===== src/rtl/sound_cue_arbiter.sv =====
// sound_cue_arbiter: shares one sound-board interface (snd_reset + 6-bit selection)
// among N_REQ requesters. Strobes are captured into per-requester pending flags and
// served in fixed priority (index 0 highest) as a reset pulse, hold, and silent gap.
module sound_cue_arbiter #(
    parameter int N_REQ       = 4,
    parameter int CNT_W       = 24,
    parameter int RST_CYCLES  = 1000,
    parameter int HOLD_CYCLES = 2000000,
    parameter int GAP_CYCLES  = 500,
    parameter int PREEMPT     = 1
) (
    input  logic               PCLK,
    input  logic               PRESERN,
    input  logic [N_REQ-1:0]   req_pulse,
    input  logic [6*N_REQ-1:0] req_cue,
    output logic               snd_reset,
    output logic [5:0]         snd_selection,
    output logic [N_REQ-1:0]   grant,
    output logic               busy,
    output logic               dropped
);

    localparam int OWN_W = (N_REQ > 1) ? $clog2(N_REQ) : 1;
    localparam logic [5:0] SEL_IDLE = 6'b111111;

    typedef enum logic [1:0] {
        S_IDLE = 2'd0,
        S_RST  = 2'd1,
        S_PLAY = 2'd2,
        S_GAP  = 2'd3
    } state_t;

    // input capture stage, pending flags and stored cue codes
    logic [N_REQ-1:0]   r_cap_pulse;
    logic [6*N_REQ-1:0] r_cap_cue;
    logic [N_REQ-1:0]   r_pending;
    logic [6*N_REQ-1:0] r_cue_q;
    logic               r_dropped;

    // sequencer state and registered board outputs
    state_t             r_state;
    logic [CNT_W-1:0]   r_cnt;
    logic [OWN_W-1:0]   r_owner;
    logic               r_snd_reset;
    logic [5:0]         r_sel;
    logic [N_REQ-1:0]   r_grant;

    logic [N_REQ-1:0]   w_pending_next;
    logic [6*N_REQ-1:0] w_cue_next;
    logic [N_REQ-1:0]   w_clear;
    logic               w_pick_any;
    logic [OWN_W-1:0]   w_pick_idx;
    logic [5:0]         w_pick_cue;
    logic               w_start;
    state_t             w_state_next;
    logic [CNT_W-1:0]   w_cnt_next;
    logic [OWN_W-1:0]   w_owner_next;
    logic               w_snd_reset_next;
    logic [5:0]         w_sel_next;
    logic [N_REQ-1:0]   w_grant_next;

    // A fresh strobe always wins over the arbiter clearing the same requester.
    genvar gi;
    generate
        for (gi = 0; gi < N_REQ; gi++) begin : g_req
            assign w_pending_next[gi] = r_cap_pulse[gi] | (r_pending[gi] & ~w_clear[gi]);
            assign w_cue_next[6*gi +: 6] = r_cap_pulse[gi] ? r_cap_cue[6*gi +: 6]
                                                             : r_cue_q[6*gi +: 6];
        end
    endgenerate

    // Find the lowest-index (highest-priority) pending requester and its cue.
    always_comb begin
        w_pick_any = 1'b0;
        w_pick_idx = '0;
        w_pick_cue = SEL_IDLE;
        for (int i = N_REQ - 1; i >= 0; i--) begin
            if (r_pending[i]) begin
                w_pick_any = 1'b1;
                w_pick_idx = OWN_W'(i);
                w_pick_cue = r_cue_q[6*i +: 6];
            end
        end
    end

    // Next-state and next-output logic of the playback sequencer.
    always_comb begin
        w_state_next     = r_state;
        w_cnt_next       = r_cnt;
        w_owner_next     = r_owner;
        w_snd_reset_next = r_snd_reset;
        w_sel_next       = r_sel;
        w_grant_next     = r_grant;
        w_start          = 1'b0;
        w_clear          = '0;
        case (r_state)
            S_IDLE: begin
                if (w_pick_any) w_start = 1'b1;
            end
            S_RST: begin
                if (r_cnt == '0) begin
                    w_snd_reset_next = 1'b0;
                    w_cnt_next       = CNT_W'(HOLD_CYCLES - 1);
                    w_state_next     = S_PLAY;
                end else begin
                    w_cnt_next = r_cnt - 1'b1;
                end
            end
            S_PLAY: begin
                // a higher-priority request aborts this cue; the aborted cue is lost
                if ((PREEMPT != 0) && w_pick_any && (w_pick_idx < r_owner)) begin
                    w_start = 1'b1;
                end else if (r_cnt == '0) begin
                    w_sel_next   = SEL_IDLE;
                    w_grant_next = '0;
                    w_cnt_next   = CNT_W'(GAP_CYCLES - 1);
                    w_state_next = S_GAP;
                end else begin
                    w_cnt_next = r_cnt - 1'b1;
                end
            end
            S_GAP: begin
                if (r_cnt == '0) begin
                    w_state_next = S_IDLE;
                end else begin
                    w_cnt_next = r_cnt - 1'b1;
                end
            end
            default: begin
                w_state_next = S_IDLE;
            end
        endcase
        if (w_start) begin
            w_clear          = N_REQ'(1) << w_pick_idx;
            w_owner_next     = w_pick_idx;
            w_sel_next       = w_pick_cue;
            w_snd_reset_next = 1'b1;
            w_grant_next     = N_REQ'(1) << w_pick_idx;
            w_cnt_next       = CNT_W'(RST_CYCLES - 1);
            w_state_next     = S_RST;
        end
    end

    // All state registers; reset aborts any cue in progress immediately.
    always_ff @(posedge PCLK) begin
        if (!PRESERN) begin
            r_cap_pulse <= '0;
            r_cap_cue   <= '0;
            r_pending   <= '0;
            r_cue_q     <= '0;
            r_dropped   <= 1'b0;
            r_state     <= S_IDLE;
            r_cnt       <= '0;
            r_owner     <= '0;
            r_snd_reset <= 1'b0;
            r_sel       <= SEL_IDLE;
            r_grant     <= '0;
        end else begin
            r_cap_pulse <= req_pulse;
            r_cap_cue   <= req_cue;
            r_pending   <= w_pending_next;
            r_cue_q     <= w_cue_next;
            r_dropped   <= |(r_cap_pulse & r_pending);
            r_state     <= w_state_next;
            r_cnt       <= w_cnt_next;
            r_owner     <= w_owner_next;
            r_snd_reset <= w_snd_reset_next;
            r_sel       <= w_sel_next;
            r_grant     <= w_grant_next;
        end
    end

    assign snd_reset     = r_snd_reset;
    assign snd_selection = r_sel;
    assign grant         = r_grant;
    assign busy          = (r_state != S_IDLE);
    assign dropped       = r_dropped;

endmodule

===== config.mk =====
export PLATFORM = asap7
export DESIGN_NAME = sound_cue_arbiter
export DESIGN_NICKNAME = d
export VERILOG_FILES = /design/src/rtl/sound_cue_arbiter.sv
export SDC_FILE = /design/constraint.sdc
export NUM_CORES = 1
export LEC_CHECK = 0
export ABC_AREA = 1
export BUFFER_PORTS_ARGS = -buffer_cell BUFx2_ASAP7_75t_R
export CORE_MARGIN = 1.2
export CORE_UTILIZATION = 60
export CORNER = TC
export CTS_BUF_LIST = BUFx2_ASAP7_75t_R
export DETAILED_ROUTE_END_ITERATION = 10
export GPL_TIMING_DRIVEN = 1
export PLACE_DENSITY = 0.81
export SYNTH_ARGS = -nofsm -noshare
export SYNTH_HDL_FRONTEND = slang
export SYNTH_SLANG_ARGS = --single-unit
export TNS_END_PERCENT = 30

===== constraint.sdc =====
# times in ps, capacitances in fF
create_clock -name PCLK -period 910 [get_ports PCLK]
set_input_delay 136.5 -clock PCLK [delete_from_list [all_inputs] [get_ports PCLK]]
set_output_delay 136.5 -clock PCLK [all_outputs]
set_load 0.5 [all_outputs]

* After elaboration in Yosys (flattened, before gate mapping)
Cells that the tools add are included.
** Cells by class
- Shift operators :: 1
- Bitwise logic cells :: 14
- Equal/unequal tests :: 14
- $lt $le $gt $ge :: 1
- Multipliers :: 0
- Mux-type cells :: 39
- Div/mod/pow operators :: 0
- Reduce and logical (&&, ||, !) cells :: 17
- Add/sub/neg operators :: 1
** Operators with widths (number)
- $mux W24 :: 4
- $pmux W24 S3 :: 1
- $mux W6 :: 8
- $logic_not A24 Y1 :: 1
- $sub A24 B1 Y24 const B :: 1
- $mux W4 :: 5
- $mux W2 :: 8
- $ne A3 B3 Y1 const B :: 5
- $ne A2 B2 Y1 const B :: 6
- $mux W1 :: 10
- $mux W10 :: 1
- $reduce_and A5 Y1 :: 2
- $reduce_and A3 Y1 :: 3
- $reduce_bool A2 Y1 :: 4
- $pmux W2 S3 :: 1
- $not A1 Y1 :: 5
- $and A1 B1 Y1 :: 4
- $and A4 B4 Y4 :: 1
- $eq A2 B2 Y1 const B :: 2
- $or A1 B1 Y1 :: 4
- $reduce_bool A4 Y1 :: 1
- $reduce_or A4 Y1 :: 1
- $shl A1 B2 Y4 const A :: 1
- $reduce_bool A3 Y1 :: 1
- other kinds (7) :: 7
** Word-level totals
- Bits in registers :: 96
- Memory bits (read-only) :: 0
- Logic and storage cells :: 103
- Memories kept :: 0
- Bits in writable memories :: 0
- Output and inout bits :: 13
- Latch bits :: 0

* Logic depth before layout (Yosys ltp)
Gate-level depths: netlist of the first run.
- Depth in word-level cells :: 12
- Depth in mapped cells :: 12
- Gate-level depth less buffers :: 12

* Worst setup path before layout of the first run
No wires, ideal clock.
- Path kind :: reg-to-reg
- Start :: reg r_pending[0]
- End :: reg r_pending[0]
- Buffers on the path :: 0
- Path slack :: 588.3 ps
- Arrival :: 315.6 ps
- Stages on the path, launching flop included :: 9
- Clock period less this slack :: 321.7 ps
- Cells stage by stage :: DFFHQNx1 > INVx5 > NOR2x2 > AO21x1 > OAI22x1 > INVx1 > OAI21x1 > NOR2x2 > AO22x2
** On the way
- Longest elaborated chain between the ends :: 9
** Ends and longest elaborated chain
- start: declaration :: line 36 : logic [N_REQ-1:0] r_pending;
- start signal: assignment :: line 161 : r_pending <= w_pending_next;
- $mux W2 :: line 78 : if (r_pending[i]) begin
- $lt A2 B2 Y1 :: line 111 : if ((PREEMPT != 0) && w_pick_any && (w_pick_idx < r_owner)) begin
- $logic_and A1 B1 Y1 :: line 111
- $mux W1 :: line 111
- $pmux W1 S2 :: line 96 : case (r_state)
- $mux W4 :: line 133 : if (w_start) begin
- $not A1 Y1 :: line 66 : assign w_pending_next[gi] = r_cap_pulse[gi] | (r_pending[gi] & ~w_clear[gi]);
- $and A1 B1 Y1 (*) :: line 66
- $or A1 B1 Y1 (*) :: line 66
Mark *: on every way between the ends. The rest lies on a longest branch, timed or not.
A chain may end at the register's enable or synchronous reset.

* Worst setup path in the final report of the first run
- Start :: reg r_pending[0]
- End :: reg r_cnt[23]
** On the way
- Longest elaborated chain between the ends :: 6
** Ends and longest elaborated chain
- $mux W2 :: line 78
- $lt A2 B2 Y1 :: line 111
- $logic_and A1 B1 Y1 :: line 111
- $mux W1 :: line 111
- $pmux W1 S2 :: line 96
- $reduce_or A2 Y1 (no line)
- end signal: assignment :: line 165 : r_cnt <= w_cnt_next;
- end: declaration :: line 42 : logic [CNT_W-1:0] r_cnt;
Several ways; a longest one is shown, not always the timed one.

==> flow_metrics.tcl, run 1 <==
set metrics [dict create \
    root_buffer "BUFx2" \
    vias 3952 \
    clk_latency_ps 73 \
    cp_data_required_time_ps 979 \
    ant_nets 0 \
    hold_buffers 0 \
    wl_m4_um 56 \
    start_util_pct 62.2 \
    path_max_fanout 15 \
    htree_num_levels 3 \
    status "complete, no violations" \
    p_int_w 0.000200 \
    reg2reg_slack_ps 483 \
    m3_length_um 545 \
    grt_max_degree 42 \
    hold_viol_final 0 \
    critPathArrivalTime_ps 497 \
    clock-skew-final_ps 8.87 \
    timing.final.crit_share_pct 47.0 \
    swShare_pct 37.9 \
    synth_cell_types 33 \
    worst-setup-path-type "flip-flop to flip-flop" \
    io_pins 43 \
    grt_setup_unrepaired "false" \
    dp_hpwl_um 778 \
    ys_seq_area_share_pct 41.9 \
    post-route-util_pct 67.7 \
    numCtsBuffers 9 \
    cp-start-kind "flip-flop" \
    synth.ff_latch_count 96 \
    gp_congestion 0.510 \
    wl_m2_um 364 \
    min_path_type "flip-flop to flip-flop" \
    p_leak_nw 58.9 \
    placement.io_buffers 42 \
    max-slew-margin-rel_pct 34.3 \
    route.detailed.drc 0 \
    nets 564 \
    clk_pin_slew_ps 48 \
    avgSynthCellArea_um2 0.135 \
    power_switching_w 0.000123 \
    seqPwrFrac_pct 46.5 \
    slew_violations 0 \
    setup_viol 0 \
    area_growth_pct 8.79 \
    p_clk_share_pct 19.1 \
    dieArea_um2 168 \
    synth.cell_area_um2 66.9 \
    viasPerCell 6.43 \
    irDropWorstVdd_uv 1390 \
    cap_violations 0 \
    post_route_cells_drive_above_1_share_pct 28.0 \
    synth_nets 526 \
    synth_ff_type "DFFHQNx1" \
    nFillCells 554 \
    fmax_mhz 2340 \
    cts_buffer_depth 2 \
    grt_pass1_vias 3888 \
    die_h_um 13.0 \
    drtPass1Iterations 3 \
    grt_overflow 0 \
    tightestPinTransition_ps 210 \
    powerDensity_nw_per_um2 4440 \
    grt_pass1_wl_um 1700 \
    cts_tree "built" \
    drtIter0Drc 70 \
    fin_crit_ps 427 \
    place_worst_setup_slack_ps 448 \
    grt_usage_pct 7.72 \
    diodes 0 \
    cp-end-kind "flip-flop" \
    post_cts_resized 0 \
    wirelength_um 1000 \
    cts_sinks 96 \
    fin_ws_ps 483 \
    wl_per_cell_um 1.63 \
    rows 38 \
    netlist_instances 496 \
    async_flop_share_pct 0 \
    cts_setup_buffers 0 \
    die_w_um 13.0 \
    ys_warn_count 1 \
    finalSetupTns_ps 0 \
    core_area_um2 107 \
    combPwrFrac_pct 34.4 \
]
==> flip-flops by register name, summed over array words and instances (netlist names) <==
register,count
r_pending,4
grant,4
snd_reset,1
r_state,2
r_cap_pulse,4
r_cue_q,24
snd_selection,6
r_cap_cue,24
dropped,1
r_cnt,24
r_owner,2
==> cell families (layout without fill, tap and decap cells) <==
| logic type | Yosys count | in the layout | synth area share (%) |
|---|---|---|---|
| buffers and inverters | 78 | 121 | 6.28 |
| AND/OR/NAND/NOR | 151 | 151 | 22.2 |
| flip-flops | 96 | 96 | 41.9 |
| AO/OA/AOI/OAI | 157 | 157 | 26.3 |
| XOR/XNOR | 14 | 14 | 3.36 |
==> placed cells by master (no fill, tap or decap), types with 2 or more instances in the layout <==
master and n:
DFFHQNx1 96, AOI21x1 72, INVx1 57, BUFx2 52
NAND2x1 47, AND2x2 38, AO21x1 38, NOR2x1 23
OAI21x1 17, XOR2x2 13, OA21x2 12, NAND2x2 8
OR3x1 8, NOR2x2 7, NAND3x1 7, AND3x1 5
AOI22x1 5, OR2x2 5, AO221x1 4, INVx5 3
NOR3x1 3, INVx2 2, AO22x1 2, OA211x2 2
AOI221x1 2, INVx4 2
==> stage by stage <==
step	hold slack (ps)	cell area, um2	total power [W]	std cells
detailed placement	47.6	71.0	0.000268	599
global route	45.2	72.7	0.000334	615
finish	41.9	72.7	0.000323	615
CTS	42.7	72.7	0.000324	615
floorplan	46.7	66.9	0.000255	496
global placement	47.1	71.0	0.000266	599
==> cell type report <==
type	instances	area (um2)	share of cell area [%]
Inverter	62	2.93	4.03
Sequential cell	96	28.0	38.5
Multi-Input combinational cell	322	34.7	47.7
Clock inverter	6	1.05	1.44
Tap cell	76	2.22	3.05
Timing Repair Buffer	43	3.15	4.33
Clock buffer	10	0.729	1.00
==> worst max-delay path, cell delays in order, from the launching register on <==
cell and delay, ps:
DFFHQNx1 90, INVx5 28, NOR2x2 26, AO21x1 36
OAI22x1 22, INVx1 15, OAI21x1 80, NOR2x2 77
INVx8 30, AOI211x1 15
==> cell usage after synthesis, types with 7 or more instances <==
cell type	count	area, um2
DFFHQNx1	96	28.0
AOI21x1	72	8.40
AO21x1	38	3.32
NOR2x2	7	1.02
OAI21x1	17	1.98
NAND2x2	8	1.17
INVx1	58	2.54
BUFx2	12	0.875
NAND2x1	47	4.11
OR3x1	8	0.700
NOR2x1	23	2.01
XOR2x2	13	2.08
AND2x2	38	3.32
NAND3x1	7	1.12
OA21x2	12	1.22
==> path summary, 6_finish.rpt <==
kind | from | to | cells past startpoint
min | r_cap_cue[8]$_SDFF_PN0_ | r_cue_q[8]$_SDFFE_PN0P_ | 1
max | r_pending[0]$_SDFF_PN0_ | r_cnt[23]$_SDFFE_PP0P_ | 9
min reg2reg | r_cap_cue[8]$_SDFF_PN0_ | r_cue_q[8]$_SDFFE_PN0P_ | 1
max reg2reg | r_pending[0]$_SDFF_PN0_ | r_cnt[23]$_SDFFE_PP0P_ | 9
==> layer usage <==
layer,vias up,global-route usage [%],share of wire (%)
M4,35,2.34,5.6
M7,-,0,0
M5,0,2.63,3.3
M1,1693,-,-
M3,118,17.1,54
M6,0,0,0
M2,2106,15.3,36
==> power groups by stage <==
stage | Sequential (W) | Clock [W] | Combinational, W
2_1_floorplan | 0.000154 | 0 | 0.000101
3_3_place_gp | 0.000156 | 0 | 0.000110
3_5_place_dp | 0.000156 | 0 | 0.000111
4_1_cts | 0.000150 | 0.0000622 | 0.000112
5_1_grt | 0.000151 | 0.0000653 | 0.000117
6_report | 0.000150 | 0.0000617 | 0.000111
Power figures use the tool's default switching activity.
==> inputs of run 2 (changes only) <==
--- a/config.mk
+++ b/config.mk
@@ -8,12 +8,12 @@
 export ABC_AREA = 1
 export BUFFER_PORTS_ARGS = -buffer_cell BUFx2_ASAP7_75t_R
 export CORE_MARGIN = 1.2
-export CORE_UTILIZATION = 60
+export CORE_UTILIZATION = 56
 export CORNER = TC
 export CTS_BUF_LIST = BUFx2_ASAP7_75t_R
 export DETAILED_ROUTE_END_ITERATION = 10
 export GPL_TIMING_DRIVEN = 1
-export PLACE_DENSITY = 0.81
+export PLACE_DENSITY = 0.79
 export SYNTH_ARGS = -nofsm -noshare
 export SYNTH_HDL_FRONTEND = slang
 export SYNTH_SLANG_ARGS = --single-unit
==> constraint.sdc (replaced) <==
# times in ps, capacitances in fF
create_clock -name PCLK -period 370 [get_ports PCLK]
set_input_delay 55.5 -clock PCLK [delete_from_list [all_inputs] [get_ports PCLK]]
set_output_delay 55.5 -clock PCLK [all_outputs]
set_load 0.5 [all_outputs]
==> run 2 against run 1 <==
Effect of this change:
- sequential cell count stayed put
- cell count is 6.2% higher
- highest routed layer unchanged
- critical path type unchanged
- design area is 4.1% higher
- via count is 4.9% higher
==> flow_metrics.tcl, run 2 (same netlist as run 1, synthesis figures left out) <==
set metrics [dict create \
    drtPass1Iterations 4 \
    dp_hpwl_um 817 \
    cts_setup_buffers 0 \
    status "complete, no violations" \
    min_path_type "input port to flip-flop" \
    finalNonFillerCells 653 \
    grt_usage_pct 7.85 \
    hold_viol_final 0 \
    grt_setup_unrepaired "false" \
    tightestPinTransition_ps 114 \
    route.detailed.drc 0 \
    timing.rr.end "r_cnt[23]$_SDFFE_PP0P_" \
    irDropWorstVdd_uv 5890 \
    fin_crit_ps 355 \
    p_leak_nw 62.3 \
    placement.io_buffers 42 \
    die_w_um 13.3 \
    slew_violations 0 \
    critPathArrivalTime_ps 410 \
    powerDensity_nw_per_um2 10700 \
    hold_depth 3 \
    dp_cells 609 \
    clock-skew-final_ps 8.10 \
    m3_length_um 570 \
    drtIter0Drc 83 \
    max-slew-margin-rel_pct 64.3 \
    wl_m4_um 63 \
    start_util_pct 58.5 \
    layout_common_cells "DFFHQNx1, BUFx2, AOI21x1" \
    wl_per_cell_um 1.65 \
    worstHoldStart "req_cue[22]" \
    nets 600 \
    finalSetupTns_ps 0 \
    numCtsBuffers 9 \
    worstReg2RegStart "r_pending[0]$_SDFF_PN0_" \
    reg2reg_slack_ps 15 \
    nFillCells 570 \
    viasPerCell 6.35 \
    cts_tree "built" \
    hold_path_end "r_cap_cue[22]$_SDFF_PN0_" \
    post_route_cells_drive_above_1_share_pct 32.3 \
    grt_max_degree 40 \
    holdWs_ps 8.83 \
    die_h_um 13.3 \
    cap_violations 0 \
    wl_m2_um 410 \
    fin_ws_ps 15.2 \
    fmax_mhz 2820 \
    cts_sinks 96 \
    largestRegisters "r_cap_cue: 24 flops, r_cnt: 24 flops, r_cue_q: 24 flops" \
    htree_num_levels 3 \
    timing.final.crit_share_pct 95.9 \
    place_worst_setup_slack_ps 30.9 \
    gp_congestion 0.535 \
    grt_pass1_vias 4147 \
    wirelength_um 1080 \
    hold_buffers 28 \
    core_area_um2 114 \
    path_max_fanout 10 \
    dieArea_um2 178 \
    clk_latency_ps 74 \
    grt_pass1_wl_um 1840 \
    final_common_cell "DFFHQNx1" \
    ant_nets 0 \
    cp-start-kind "flip-flop" \
    diodes 0 \
    clk_pin_slew_ps 51 \
    worst-setup-path-type "flip-flop to flip-flop" \
    cts_buffer_depth 2 \
    io_pins 43 \
    vias 4144 \
    root_buffer "BUFx2" \
    post_cts_resized 0 \
    grt_overflow 0 \
    area_growth_pct 13.2 \
    setup_viol 0 \
    cp_data_required_time_ps 426 \
    rows 39 \
    r2r_cells 9 \
    cp-end-kind "flip-flop" \
]
[run 2: cell count changes in the layout (fill, tap and decap cells not counted), sizes merged]
cell and change:
BUF +36
[run 2: stage by stage]
stage | area, um2 | util (%) | power (W)
finish | 75.7 | 66.2 | 0.000808
global route | 75.7 | 66.2 | 0.000837
CTS | 75.7 | 66.2 | 0.000811
detailed placement | 71.9 | 62.9 | 0.000667
global placement | 71.9 | 62.9 | 0.000664
floorplan | 66.9 | - | 0.000628
[run 2: final cells by class]
cell class | instances | area [um2] | share of cell area (%)
clock inverters | 6 | 1.05 | 1.39
well taps | 78 | 2.27 | 3.00
clock buffers | 10 | 0.729 | 0.963
flip-flops and latches | 96 | 28.0 | 37.0
multi-input cells | 322 | 34.7 | 45.8
repair buffers | 79 | 6.07 | 8.01
inverters | 62 | 2.92 | 3.85
[run 2: report_power, final]
part / switching (W) / internal [W]
clock network: 0.000112 / 0.0000384
logic: 0.000170 / 0.000119
registers: 0.0000241 / 0.000345
[run 2: worst max-delay path by stage]
stage / from / endpoint / slack (ps) / cells past startpoint
floorplan: r_pending[0]$_SDFF_PN0_ / r_pending[0]$_SDFF_PN0_ / 48 / 8
global placement: r_cnt[9]$_SDFFE_PN0P_ / grant[3]$_SDFFE_PN0P_ / 36 / 11
detailed placement: r_pending[0]$_SDFF_PN0_ / r_cnt[23]$_SDFFE_PP0P_ / 31 / 9
CTS: r_cnt[9]$_SDFFE_PN0P_ / r_cnt[21]$_SDFFE_PP0P_ / 22 / 11
global route: r_pending[0]$_SDFF_PN0_ / r_cnt[23]$_SDFFE_PP0P_ / 2 / 9
finish: r_pending[0]$_SDFF_PN0_ / r_cnt[23]$_SDFFE_PP0P_ / 15 / 9
[run 2: routing by layer]
metal	share of wire, %	global-route usage [%]	up-vias
M7	0	0	-
M6	0	0	0
M5	3.3	2.46	0
M4	5.8	2.93	30
M3	53	16.9	136
M2	38	15.8	2213
M1	-	-	1765
[run 2: critical path: stages (launching register included)]
cell	delay, ps
DFFHQNx1	93
INVx5	26
NOR2x2	27
AO21x1	30
OAI22x1	21
INVx1	14
OAI21x1	25
NOR2x2	50
INVx8	24
AOI211x1	19
==> inputs of run 3 (changes only) <==
--- a/config.mk
+++ b/config.mk
@@ -8,12 +8,11 @@
 export ABC_AREA = 1
 export BUFFER_PORTS_ARGS = -buffer_cell BUFx2_ASAP7_75t_R
 export CORE_MARGIN = 1.2
-export CORE_UTILIZATION = 56
+export CORE_UTILIZATION = 54
 export CORNER = TC
-export CTS_BUF_LIST = BUFx2_ASAP7_75t_R
 export DETAILED_ROUTE_END_ITERATION = 10
 export GPL_TIMING_DRIVEN = 1
-export PLACE_DENSITY = 0.79
+export PLACE_DENSITY = 0.77
 export SYNTH_ARGS = -nofsm -noshare
 export SYNTH_HDL_FRONTEND = slang
 export SYNTH_SLANG_ARGS = --single-unit
==> constraint.sdc (replaced) <==
# times in ps, capacitances in fF
create_clock -name PCLK -period 320 [get_ports PCLK]
set_input_delay 48 -clock PCLK [delete_from_list [all_inputs] [get_ports PCLK]]
set_output_delay 48 -clock PCLK [all_outputs]
set_load 0.5 [all_outputs]
==> run 3 against run 2 <==
Effect of this change:
- count of clock-buffer cells in the layout down 1
- sequential cell count is the same
- first-iteration DRC count grew 19%
- hold slack better by 3.5 ps
- design area is 5.0% higher
- largest power group unchanged
- highest routed layer unchanged
==> flow_metrics.tcl, run 3 (same netlist as run 1, synthesis figures left out) <==
set metrics [dict create \
    cts_sinks 96 \
    worstHoldStart "req_cue[18]" \
    wl_per_cell_um 1.59 \
    grt_setup_unrepaired "true" \
    path_max_fanout 7 \
    area_growth_pct 18.9 \
    setup_viol 0 \
    place_area_um2 73.9 \
    largestRegisters "r_cap_cue: 24 flops, r_cnt: 24 flops, r_cue_q: 24 flops" \
    die_h_um 13.5 \
    gp_congestion 0.529 \
    cp-start-kind "flip-flop" \
    clk_pin_slew_ps 29 \
    post_route_cells_drive_above_1_share_pct 37.1 \
    drtPass1Iterations 3 \
    wirelength_um 1110 \
    dieArea_um2 183 \
    min_path_type "input port to flip-flop" \
    numCtsBuffers 9 \
    max-slew-margin-rel_pct 63.3 \
    seqPwrFrac_pct 42.9 \
    worst-setup-path-type "flip-flop to flip-flop" \
    cts_buffer_depth 2 \
    final_common_cell "DFFHQNx1" \
    layout_common_cells "DFFHQNx1, AOI21x1, BUFx2" \
    diodes 0 \
    powerDensity_nw_per_um2 12400 \
    clock-skew-final_ps 4.63 \
    die_w_um 13.5 \
    p_leak_nw 69.3 \
    io_pins 43 \
    cts_tree "built" \
    htree_num_levels 3 \
    status "complete, no violations" \
    total_power_w 0.000986 \
    grt_pass1_vias 4225 \
    drtIter0Drc 99 \
    ant_nets 0 \
    p_int_w 0.000631 \
    final_area_um2 79.5 \
    worstReg2RegStart "r_cnt[3]$_SDFFE_PP0P_" \
    combPwrFrac_pct 38.4 \
    cp_data_required_time_ps 374 \
    irDropWorstVdd_uv 7920 \
    fin_crit_ps 311 \
    power_switching_w 0.000355 \
    nets 641 \
    slew_violations 0 \
    holdWs_ps 12.3 \
    swShare_pct 36.0 \
    dp_hpwl_um 832 \
    start_util_pct 55.9 \
    root_buffer "BUFx4" \
    grt_overflow 0 \
    cap_violations 0 \
    tightestPinTransition_ps 117 \
    rows 40 \
    cp-end-kind "flip-flop" \
    grt_pass1_wl_um 1840 \
    grt_max_degree 40 \
    hold_viol_final 0 \
    core_area_um2 120 \
    clk_latency_ps 66 \
    vias 4280 \
    route.detailed.drc 0 \
    critPathArrivalTime_ps 364 \
    timing.final.crit_share_pct 97.1 \
    fmax_mhz 3220 \
    placement.io_buffers 42 \
    nFillCells 571 \
    grt_usage_pct 7.79 \
    cp-startpoint "r_cnt[3]$_SDFFE_PP0P_" \
    viasPerCell 6.16 \
    p_clk_share_pct 18.8 \
]
-- run 3: cell count changes in the layout (fill, tap and decap cells not counted), moves of 2 or more --
cell   change
INVx4      -2
BUFx2     -10
INVx3      +3
BUFx4      +9
BUFx3     +38
-- run 3: final cells by class --
type	instances	area [um2]	share of cell area, %
multi-input cells	322	34.7	43.7
well taps	80	2.33	2.93
repair buffers	120	9.86	12.4
inverters	62	2.92	3.67
clock inverters	6	0.744	0.935
clock buffers	9	0.919	1.16
flip-flops and latches	96	28.0	35.2
-- run 3: final timing paths --
path                                    to  slack, ps  cells past startpoint
setup / recovery    r_cnt[19]$_SDFFE_PP0P_          9                     10
hold / removal    r_cap_cue[18]$_SDFF_PN0_         12                      3
setup reg to reg    r_cnt[19]$_SDFFE_PP0P_          9                     10
hold reg to reg    r_cue_q[7]$_SDFFE_PN0P_         44                      1
-- run 3: metal layers --
layer  wire, um  global-route usage (%)
M7            0                       0
M6            0                       0
M5           41                    3.22
M4           63                    2.21
M3          597                    17.1
M2          405                    15.2
-- run 3: power by group through the flow --
stage,sequential [W],combinational [W],clock (W)
after floorplan,0.000439,0.000287,0
after global placement,0.000438,0.000348,0
after detailed placement,0.000439,0.000352,0
after CTS,0.000423,0.000364,0.000188
after global routing,0.000425,0.000398,0.000199
final,0.000423,0.000378,0.000185
-- run 3: timing repair --
item / 4_1_cts / 5_1_grt
pin swaps: 4 / 11
setup buffers: 3 / 16
hold buffers: 28 / 0
hold endpoints to repair: 28 / 0
endpoints found under the setup margin: 13 / 23
gates resized for setup: 0 / 2
-- run 3: worst max-delay path: stages (launching register included) --
cell,delay (ps)
DFFHQNx1,61
NAND2x1,28
NOR2x2,20
NAND2x2,17
NOR2x2,20
NAND2x2,22
NOR2x2,17
NAND2x2,25
NOR2x1,37
OA21x2,36
AOI21x1,11
-- run 3: metrics by stage --
stage          setup TNS (ps)  cells  utilization (%)  worst slack (ps)
2_1_floorplan               0    496                -             0.679
3_3_place_gp                0    633             61.8              5.39
3_5_place_dp            -21.7    633             61.8             -3.77
4_1_cts                     0    679             65.2            0.0588
5_1_grt                 -17.0    695             66.5             -4.59
6_report                    0    695             66.5              9.43
